### src/rtl/mluart_pkg.sv
// -----------------------------------------------------------------------------
// mluart_pkg
// Shared definitions for the MLUART transmit path:
//   - parity mode encodings carried on parity_mode[1:0]
//   - transmitter state enum
//   - parity helpers (data is zero-extended to the widest legal character,
//     which leaves the XOR reduction unchanged for narrower characters)
// -----------------------------------------------------------------------------
package mluart_pkg;

    localparam logic [1:0] PARITY_NONE = 2'b00;
    localparam logic [1:0] PARITY_EVEN = 2'b01;
    localparam logic [1:0] PARITY_ODD  = 2'b10;

    localparam int MAX_DATA_BITS = 9;

    typedef enum logic [2:0] {
        ST_IDLE,
        ST_START,
        ST_DATA,
        ST_PARITY,
        ST_STOP
    } tx_state_t;

    // Parity bit for a character: XOR of the data bits for even parity,
    // its inverse for odd parity.
    function automatic logic parity_bit(input logic [MAX_DATA_BITS-1:0] data,
                                        input logic [1:0]               mode);
        return (mode == PARITY_ODD) ? ~(^data) : (^data);
    endfunction

    // Encoding 11 is treated the same as "none".
    function automatic logic parity_enabled(input logic [1:0] mode);
        return (mode == PARITY_EVEN) || (mode == PARITY_ODD);
    endfunction

endpackage

### src/rtl/mluart_tx_fifo.sv
// -----------------------------------------------------------------------------
// mluart_tx_fifo
// Small synchronous FIFO feeding the transmitter.
// Ports:
//   clk        clock
//   srst       synchronous active-high reset, flushes the queue
//   push       write request; refused while full (even if a pop coincides)
//   push_data  word to write
//   pop        read request; ignored while empty
//   pop_data   head of queue (valid whenever empty is low)
//   full/empty status flags, derived from the registered level
//   level      number of stored words
// -----------------------------------------------------------------------------
module mluart_tx_fifo #(
    parameter  int WIDTH   = 8,
    parameter  int DEPTH   = 4,
    localparam int PTR_W   = $clog2(DEPTH),
    localparam int LEVEL_W = $clog2(DEPTH + 1)
) (
    input  logic               clk,
    input  logic               srst,
    input  logic               push,
    input  logic [WIDTH-1:0]   push_data,
    input  logic               pop,
    output logic [WIDTH-1:0]   pop_data,
    output logic               full,
    output logic               empty,
    output logic [LEVEL_W-1:0] level
);

    logic [WIDTH-1:0]   mem [DEPTH];
    logic [PTR_W-1:0]   wr_ptr_reg;
    logic [PTR_W-1:0]   rd_ptr_reg;
    logic [LEVEL_W-1:0] level_reg;
    logic [LEVEL_W-1:0] level_next;
    logic               push_ok;
    logic               pop_ok;

    assign full     = (level_reg == LEVEL_W'(DEPTH));
    assign empty    = (level_reg == '0);
    assign push_ok  = push && !full;
    assign pop_ok   = pop && !empty;
    // Head is read directly so the serializer can load it on the pop edge.
    assign pop_data = mem[rd_ptr_reg];
    assign level    = level_reg;

    always_comb begin
        level_next = level_reg;
        case ({push_ok, pop_ok})
            2'b10:   level_next = level_reg + 1'b1;
            2'b01:   level_next = level_reg - 1'b1;
            default: level_next = level_reg;
        endcase
    end

    // Pointers wrap naturally because DEPTH is a power of two.
    always_ff @(posedge clk) begin
        if (srst) begin
            wr_ptr_reg <= '0;
            rd_ptr_reg <= '0;
            level_reg  <= '0;
        end else begin
            if (push_ok) wr_ptr_reg <= wr_ptr_reg + 1'b1;
            if (pop_ok)  rd_ptr_reg <= rd_ptr_reg + 1'b1;
            level_reg <= level_next;
        end
    end

    always_ff @(posedge clk) begin
        if (push_ok) mem[wr_ptr_reg] <= push_data;
    end

endmodule

### src/rtl/mluart_tx_cfg.sv
// -----------------------------------------------------------------------------
// mluart_tx_cfg
// Buffered UART transmitter with configurable character width, run-time
// parity (none/even/odd) and stop-bit count, and a configurable number of
// baud-enable pulses per bit.
// Ports:
//   CLK_100MHZ          system clock
//   reset               synchronous active-high reset (aborts any frame)
//   clk_en_baud_os      one-cycle enable at OVERSAMPLE x baud
//   data_in/data_valid  character push; accepted when data_valid && data_ready
//   data_ready          queue not full (low while reset is high)
//   parity_mode         00 none, 01 even, 10 odd, 11 none (latched per frame)
//   two_stop            0 one stop bit, 1 two stop bits (latched per frame)
//   UART_TX             registered serial output, idles high
//   tx_busy             a frame is on the line
//   send_data_complete  one-clock pulse at the end of each frame
//   fifo_level          number of queued characters
// -----------------------------------------------------------------------------
module mluart_tx_cfg #(
    parameter  int DATA_BITS  = 8,
    parameter  int OVERSAMPLE = 16,
    parameter  int FIFO_DEPTH = 4,
    localparam int LEVEL_W    = $clog2(FIFO_DEPTH + 1)
) (
    input  logic                 CLK_100MHZ,
    input  logic                 reset,
    input  logic                 clk_en_baud_os,
    input  logic [DATA_BITS-1:0] data_in,
    input  logic                 data_valid,
    output logic                 data_ready,
    input  logic [1:0]           parity_mode,
    input  logic                 two_stop,
    output logic                 UART_TX,
    output logic                 tx_busy,
    output logic                 send_data_complete,
    output logic [LEVEL_W-1:0]   fifo_level
);
    import mluart_pkg::*;

    localparam logic [5:0] OS_LAST  = 6'(OVERSAMPLE - 1);
    localparam logic [3:0] BIT_LAST = 4'(DATA_BITS - 1);

    tx_state_t            state_reg,    state_next;
    logic [5:0]           os_cnt_reg,   os_cnt_next;
    logic [3:0]           bit_cnt_reg,  bit_cnt_next;
    logic [DATA_BITS-1:0] shift_reg,    shift_next;
    logic                 par_bit_reg,  par_bit_next;
    logic                 par_en_reg,   par_en_next;
    logic                 two_stop_reg, two_stop_next;
    logic                 stop_cnt_reg, stop_cnt_next;
    logic                 tx_reg,       tx_next;
    logic                 done_reg,     done_next;

    logic                 start_frame;
    logic                 fifo_pop;
    logic                 fifo_full;
    logic                 fifo_empty;
    logic [DATA_BITS-1:0] fifo_data;

    mluart_tx_fifo #(
        .WIDTH (DATA_BITS),
        .DEPTH (FIFO_DEPTH)
    ) u_fifo (
        .clk       (CLK_100MHZ),
        .srst      (reset),
        .push      (data_valid),
        .push_data (data_in),
        .pop       (fifo_pop),
        .pop_data  (fifo_data),
        .full      (fifo_full),
        .empty     (fifo_empty),
        .level     (fifo_level)
    );

    // Gated by reset so producers see "not ready" while the queue is flushed.
    assign data_ready         = !fifo_full && !reset;
    assign UART_TX            = tx_reg;
    assign tx_busy            = (state_reg != ST_IDLE);
    assign send_data_complete = done_reg;

    always_comb begin
        state_next    = state_reg;
        os_cnt_next   = os_cnt_reg;
        bit_cnt_next  = bit_cnt_reg;
        shift_next    = shift_reg;
        par_bit_next  = par_bit_reg;
        par_en_next   = par_en_reg;
        two_stop_next = two_stop_reg;
        stop_cnt_next = stop_cnt_reg;
        tx_next       = tx_reg;
        done_next     = 1'b0;
        start_frame   = 1'b0;
        fifo_pop      = 1'b0;

        if (clk_en_baud_os) begin
            if (state_reg == ST_IDLE) begin
                start_frame = !fifo_empty;
            end else if (os_cnt_reg == OS_LAST) begin
                // End of the current bit period: the next level goes out now.
                os_cnt_next = '0;
                case (state_reg)
                    ST_START: begin
                        state_next   = ST_DATA;
                        bit_cnt_next = '0;
                        tx_next      = shift_reg[0];
                    end
                    ST_DATA: begin
                        if (bit_cnt_reg == BIT_LAST) begin
                            if (par_en_reg) begin
                                state_next = ST_PARITY;
                                tx_next    = par_bit_reg;
                            end else begin
                                state_next    = ST_STOP;
                                stop_cnt_next = 1'b0;
                                tx_next       = 1'b1;
                            end
                        end else begin
                            bit_cnt_next = bit_cnt_reg + 1'b1;
                            shift_next   = shift_reg >> 1;
                            tx_next      = shift_reg[1];
                        end
                    end
                    ST_PARITY: begin
                        state_next    = ST_STOP;
                        stop_cnt_next = 1'b0;
                        tx_next       = 1'b1;
                    end
                    ST_STOP: begin
                        if (two_stop_reg && !stop_cnt_reg) begin
                            stop_cnt_next = 1'b1;
                        end else begin
                            done_next = 1'b1;
                            if (!fifo_empty) begin
                                // Chain straight into the next start bit.
                                start_frame = 1'b1;
                            end else begin
                                state_next = ST_IDLE;
                                tx_next    = 1'b1;
                            end
                        end
                    end
                    default: begin
                        state_next = ST_IDLE;
                        tx_next    = 1'b1;
                    end
                endcase
            end else begin
                os_cnt_next = os_cnt_reg + 1'b1;
            end
        end

        // Load a new character and freeze the frame format for its duration.
        if (start_frame) begin
            fifo_pop      = 1'b1;
            shift_next    = fifo_data;
            par_en_next   = parity_enabled(parity_mode);
            par_bit_next  = parity_bit(MAX_DATA_BITS'(fifo_data), parity_mode);
            two_stop_next = two_stop;
            state_next    = ST_START;
            os_cnt_next   = '0;
            tx_next       = 1'b0;
        end
    end

    always_ff @(posedge CLK_100MHZ) begin
        if (reset) begin
            state_reg    <= ST_IDLE;
            os_cnt_reg   <= '0;
            bit_cnt_reg  <= '0;
            shift_reg    <= '0;
            par_bit_reg  <= 1'b0;
            par_en_reg   <= 1'b0;
            two_stop_reg <= 1'b0;
            stop_cnt_reg <= 1'b0;
            tx_reg       <= 1'b1;
            done_reg     <= 1'b0;
        end else begin
            state_reg    <= state_next;
            os_cnt_reg   <= os_cnt_next;
            bit_cnt_reg  <= bit_cnt_next;
            shift_reg    <= shift_next;
            par_bit_reg  <= par_bit_next;
            par_en_reg   <= par_en_next;
            two_stop_reg <= two_stop_next;
            stop_cnt_reg <= stop_cnt_next;
            tx_reg       <= tx_next;
            done_reg     <= done_next;
        end
    end

endmodule

### config.mk
export PLATFORM = ihp-sg13g2
export DESIGN_NAME = mluart_tx_cfg
export DESIGN_NICKNAME = d
export VERILOG_FILES = /design/src/rtl/mluart_pkg.sv /design/src/rtl/mluart_tx_fifo.sv /design/src/rtl/mluart_tx_cfg.sv
export SDC_FILE = /design/constraint.sdc
export NUM_CORES = 1
export LEC_CHECK = 0
export ABC_AREA = 1
export BUFFER_PORTS_ARGS = -buffer_cell sg13g2_buf_2
export CAP_MARGIN = 20
export CORE_MARGIN = 25
export CORE_UTILIZATION = 55
export DETAILED_ROUTE_END_ITERATION = 10
export PLACE_DENSITY_LB_ADDON = 0.12
export SYNTH_ARGS = -nofsm -noshare
export SYNTH_HDL_FRONTEND = slang
export SYNTH_SLANG_ARGS = --single-unit
### constraint.sdc
create_clock -name CLK_100MHZ -period 1.5 [get_ports CLK_100MHZ]
set_clock_uncertainty 0.05 [all_clocks]
set_input_delay 0.075 -clock CLK_100MHZ [delete_from_list [all_inputs] [get_ports CLK_100MHZ]]
set_output_delay 0.075 -clock CLK_100MHZ [all_outputs]
set_load 0.1 [all_outputs]
==> summary.md <==
| Metric | Value |
|---|---|
| Max-fanout violation count | `1` |
| I/O Pins | `22` |
| Placed cell area | `0.007327 sq mm` |
| Core area | `~0.012 sq mm` |
| PnR worst setup slack | `0.09981 ns` |
| Largest net degree at the start of global routing | `17` |
| Max_slew headroom | `91.12%` |
| Number of max-cap violations | `0` |
| Period utilization | `93.35%` |
| CP max-delay cell | `dfrbpq_2` |
| DR DRC count | `0` |
| Slew Limit Fails | `0` |
| Final setup violating endpoints | `0` |
| Type of origin of the critical path | `register` |
| Final Wtd Congestion | `0.4864` |
| Worst-path fanout max | `7` |
| Req. time, crit path | `1.67 ns` |
| CTS tree | `built` |
| Share of cells above drive strength 1 | `between 10 and 15%` |
| Count of state elements after synthesis | `between 60 and 70` |
| Mapped Avg Cell Area | `14.78 sq um` |
| Reg area | `0.003335 sq mm` |
| Arr. time, crit path | `around 1.6 ns` |
| Crit path kind | `register to register` |
| Fillcell total | `565` |
| TAP cells | `0` |
| Post-synthesis cell count | `452` |
| Buffer and inverter count on the worst path | `1` |
| Setup Slack @ Placement | `0.05052 ns` |
| Area of the multi-input gates | `roughly 0.0028 sq mm` |
| Hold Violations, Final | `0` |
| Nets | `606` |
| Ys Warns | `1` |
| Area Growth Syn to Fin | `21.56%` |
| Most frequent cell on the critical path | `nand2_1` |
| Worst reg-to-reg path cell count | `13` |
| CTS root buffer | `buf_4` |
| CP Depth | `13` |
| First-pass GRT wire length | `18.98 mm` |
| Htree depth | `4` |
| DR vias/cell | `5.392` |
| Worst vdd ir | `between 6000 and 7000 uV` |
| Largest register FFs | `32` |
| Top delay family on crit path | `simple AND/OR/NAND/NOR gates` |
| Global route overflow | `0` |
| Initial antenna violation count | `0` |
| Clock buffer depth | `2` |
| R2r setup slk | `0.1 ns` |
| CP endpoint | `par_bit_reg` |
| Worst r2r dst | `par_bit_reg` |
| CP peak stage delay | `0.25 ns` |
| Die Wd | `160.2 um` |
| Post-Route WL | `11.45 mm` |
| Antenna cells | `0` |
| Worst-path clk slew | `roughly 0.03 ns` |
| Total track usage | `6.304%` |
| Synth Cell Area | `0.006681 sq mm` |
| Seq/Total Area, Yosys | `about half` |
| Worst Setup End Kind | `register` |
| Critical Path, Cell by Cell | `buf_1 -> nand2_1 -> nand2_1 -> nor2b_1 -> nor2_1 -> nand2_1 -> nand2_1 -> xnor2_1 -> nand2_2 -> nand2_2 -> nand2_2 -> nor2b_2 -> nor2b_2` |
| TritonRoute pass-1 iters | `4` |
| Initial Util | `~58%` |
| Non-Filler Cell Area, Final | `0.008121 sq mm` |
| I/O Buffers | `21` |
| Row cnt | `28` |
| Leak Pwr | `roughly 260 nW` |
| Tmin final | `1.400 ns` |
| F_max | `0.7142 GHz` |
| DR iter-0 viols | `235` |
| Num CTS Buffers | `17` |
| WL per Instance | `18.95 um` |
| Worst Max-Slew Pin Slew | `around 0.22 ns` |
| Clock latency on the worst-skew pair | `0.34 ns` |
| HP Class | `register to register` |
| Outcome | `finished with violations` |
| DP Wirelength | `8.535 mm` |
| Die Area | `about 0.026 sq mm` |
| Via count | `3257` |
| Power Density | `around 820 mW/mm^2` |
| Yosys cell types | `31` |
| Post-route ant nets | `0` |
| Number of global-route vias before repair | `between 3000 and 4000` |
| Die H | `160.2 um` |
| Failing checks | `fanout limit` |
| CTS sink count | `68` |
-- what timing repair did --
action,4_1_cts,5_1_grt
setup endpoints to repair,0,13
hold buffers,14,0
setup buffers,0,7
gates resized for setup,0,6
endpoints found under the hold margin,42,0
-- cell usage after synthesis --
| master | instances | share of area (%) |
|---|---|---|
| nor3_1 | 17 | 2.3 |
| inv_1 | 41 | 3.3 |
| nor2_2 | 6 | 0.98 |
| xor2_1 | 4 | 0.87 |
| nand3_1 | 20 | 2.7 |
| inv_2 | 3 | 0.33 |
| buf_2 | 7 | 0.95 |
| dfrbpq_1 | 68 | 50 |
| buf_4 | 3 | 0.65 |
| inv_4 | 1 | 0.16 |
| buf_8 | 1 | 0.35 |
| nand2_2 | 17 | 2.8 |
| a21oi_2 | 1 | 0.22 |
| and3_1 | 3 | 0.57 |
| tiehi | 1 | 0.11 |
| o21ai_1 | 52 | 7.1 |
| nand2b_1 | 1 | 0.14 |
| a21oi_1 | 33 | 4.5 |
| xnor2_1 | 8 | 1.7 |
| inv_8 | 1 | 0.27 |
| nand2_1 | 102 | 11 |
| nor3_2 | 1 | 0.24 |
| and2_1 | 2 | 0.27 |
| buf_16 | 2 | 1.4 |
| nor4_1 | 1 | 0.16 |
| nor2b_2 | 3 | 0.57 |
| buf_1 | 3 | 0.33 |
| nand4_1 | 4 | 0.65 |
| nor2b_1 | 13 | 1.8 |
| nor2_1 | 32 | 3.5 |
| a221oi_1 | 1 | 0.22 |
-- layer usage --
metal   vias up  GRT usage, %  routed length (um)
Metal5        -             0                   0
Metal4        0        0.2617                 455
Metal3       85         8.617                4356
Metal2     1432         17.40                6634
Metal1     1740             -                   -
-- stage by stage --
step / hold slack [ns] / utilization, % / instances / total power, mW / TNS (ns)
5_1_grt: 0.2416 / 70.11 / 604 / 7.003 / -0.005670
4_1_cts: 0.2337 / 69.36 / 597 / 6.613 / 0
3_5_place_dp: 0.2226 / 63.25 / 551 / 5.189 / 0
2_1_floorplan: 0.1320 / - / 519 / 4.885 / 0
3_3_place_gp: 0.2172 / 63.25 / 551 / 5.118 / 0
6_report: 0.2291 / 70.11 / 604 / 6.639 / 0
-- cells by family after synthesis --
logic type	Yosys count	share of synthesized area (%)
xor gates and xnor gates	12	2.607
buffers and inverters	62	7.740
AOI/OAI and AO/OA	87	11.98
DFF	68	49.86
other	1	0.1086
and+or+nand+nor	222	27.70
-- area by class of cell --
class	count	share of cell area [%]
Clock buffer	20	5.094
Inverter	46	3.374
Multi-Input combinational cell	321	34.87
Tie cell	68	6.077
Clock inverter	12	0.8043
Timing Repair Buffer	69	8.713
Sequential cell	68	41.06
-- how the worst min path moves through the flow --
stage | depth (start not counted) | slack, ns | to | from
finish | 1 | 0.23 | bit_cnt_reg[3] | bit_cnt_reg[3]
global route | 1 | 0.24 | bit_cnt_reg[3] | bit_cnt_reg[3]
CTS | 1 | 0.23 | bit_cnt_reg[3] | bit_cnt_reg[3]
detailed placement | 1 | 0.22 | bit_cnt_reg[3] | bit_cnt_reg[3]
global placement | 1 | 0.22 | bit_cnt_reg[3] | bit_cnt_reg[3]
floorplan | 2 | 0.13 | UART_TX | reset
-- cell usage in the layout (no fill, tap or decap), types with 2 or more instances in the layout --
| cell | Yosys | routed |
|---|---|---|
| a21oi_1 | 33 | 33 |
| and2_1 | 2 | 2 |
| and3_1 | 3 | 3 |
| buf_1 | 3 | 25 |
| buf_2 | 7 | 31 |
| buf_4 | 3 | 2 |
| buf_8 | 1 | 17 |
| dfrbpq_1 | 68 | 66 |
| dfrbpq_2 | 0 | 2 |
| dlygate4sd3_1 | 0 | 14 |
| inv_1 | 41 | 53 |
| inv_2 | 3 | 3 |
| nand2_1 | 102 | 101 |
| nand2_2 | 17 | 18 |
| nand3_1 | 20 | 20 |
| nand4_1 | 4 | 4 |
| nor2_1 | 32 | 31 |
| nor2_2 | 6 | 7 |
| nor2b_1 | 13 | 13 |
| nor2b_2 | 3 | 3 |
| nor3_1 | 17 | 17 |
| o21ai_1 | 52 | 52 |
| tiehi | 1 | 68 |
| xnor2_1 | 8 | 8 |
| xor2_1 | 4 | 4 |
-- power by group --
| group | switching, mW | internal, mW |
|---|---|---|
| Clock | 0.540 | 0.850 |
| Combinational | 1.15 | 0.718 |
| Sequential | 0.228 | 3.15 |
| Total | 1.92 | 4.72 |
No activity file was read; power rests on OpenSTA's default activity.
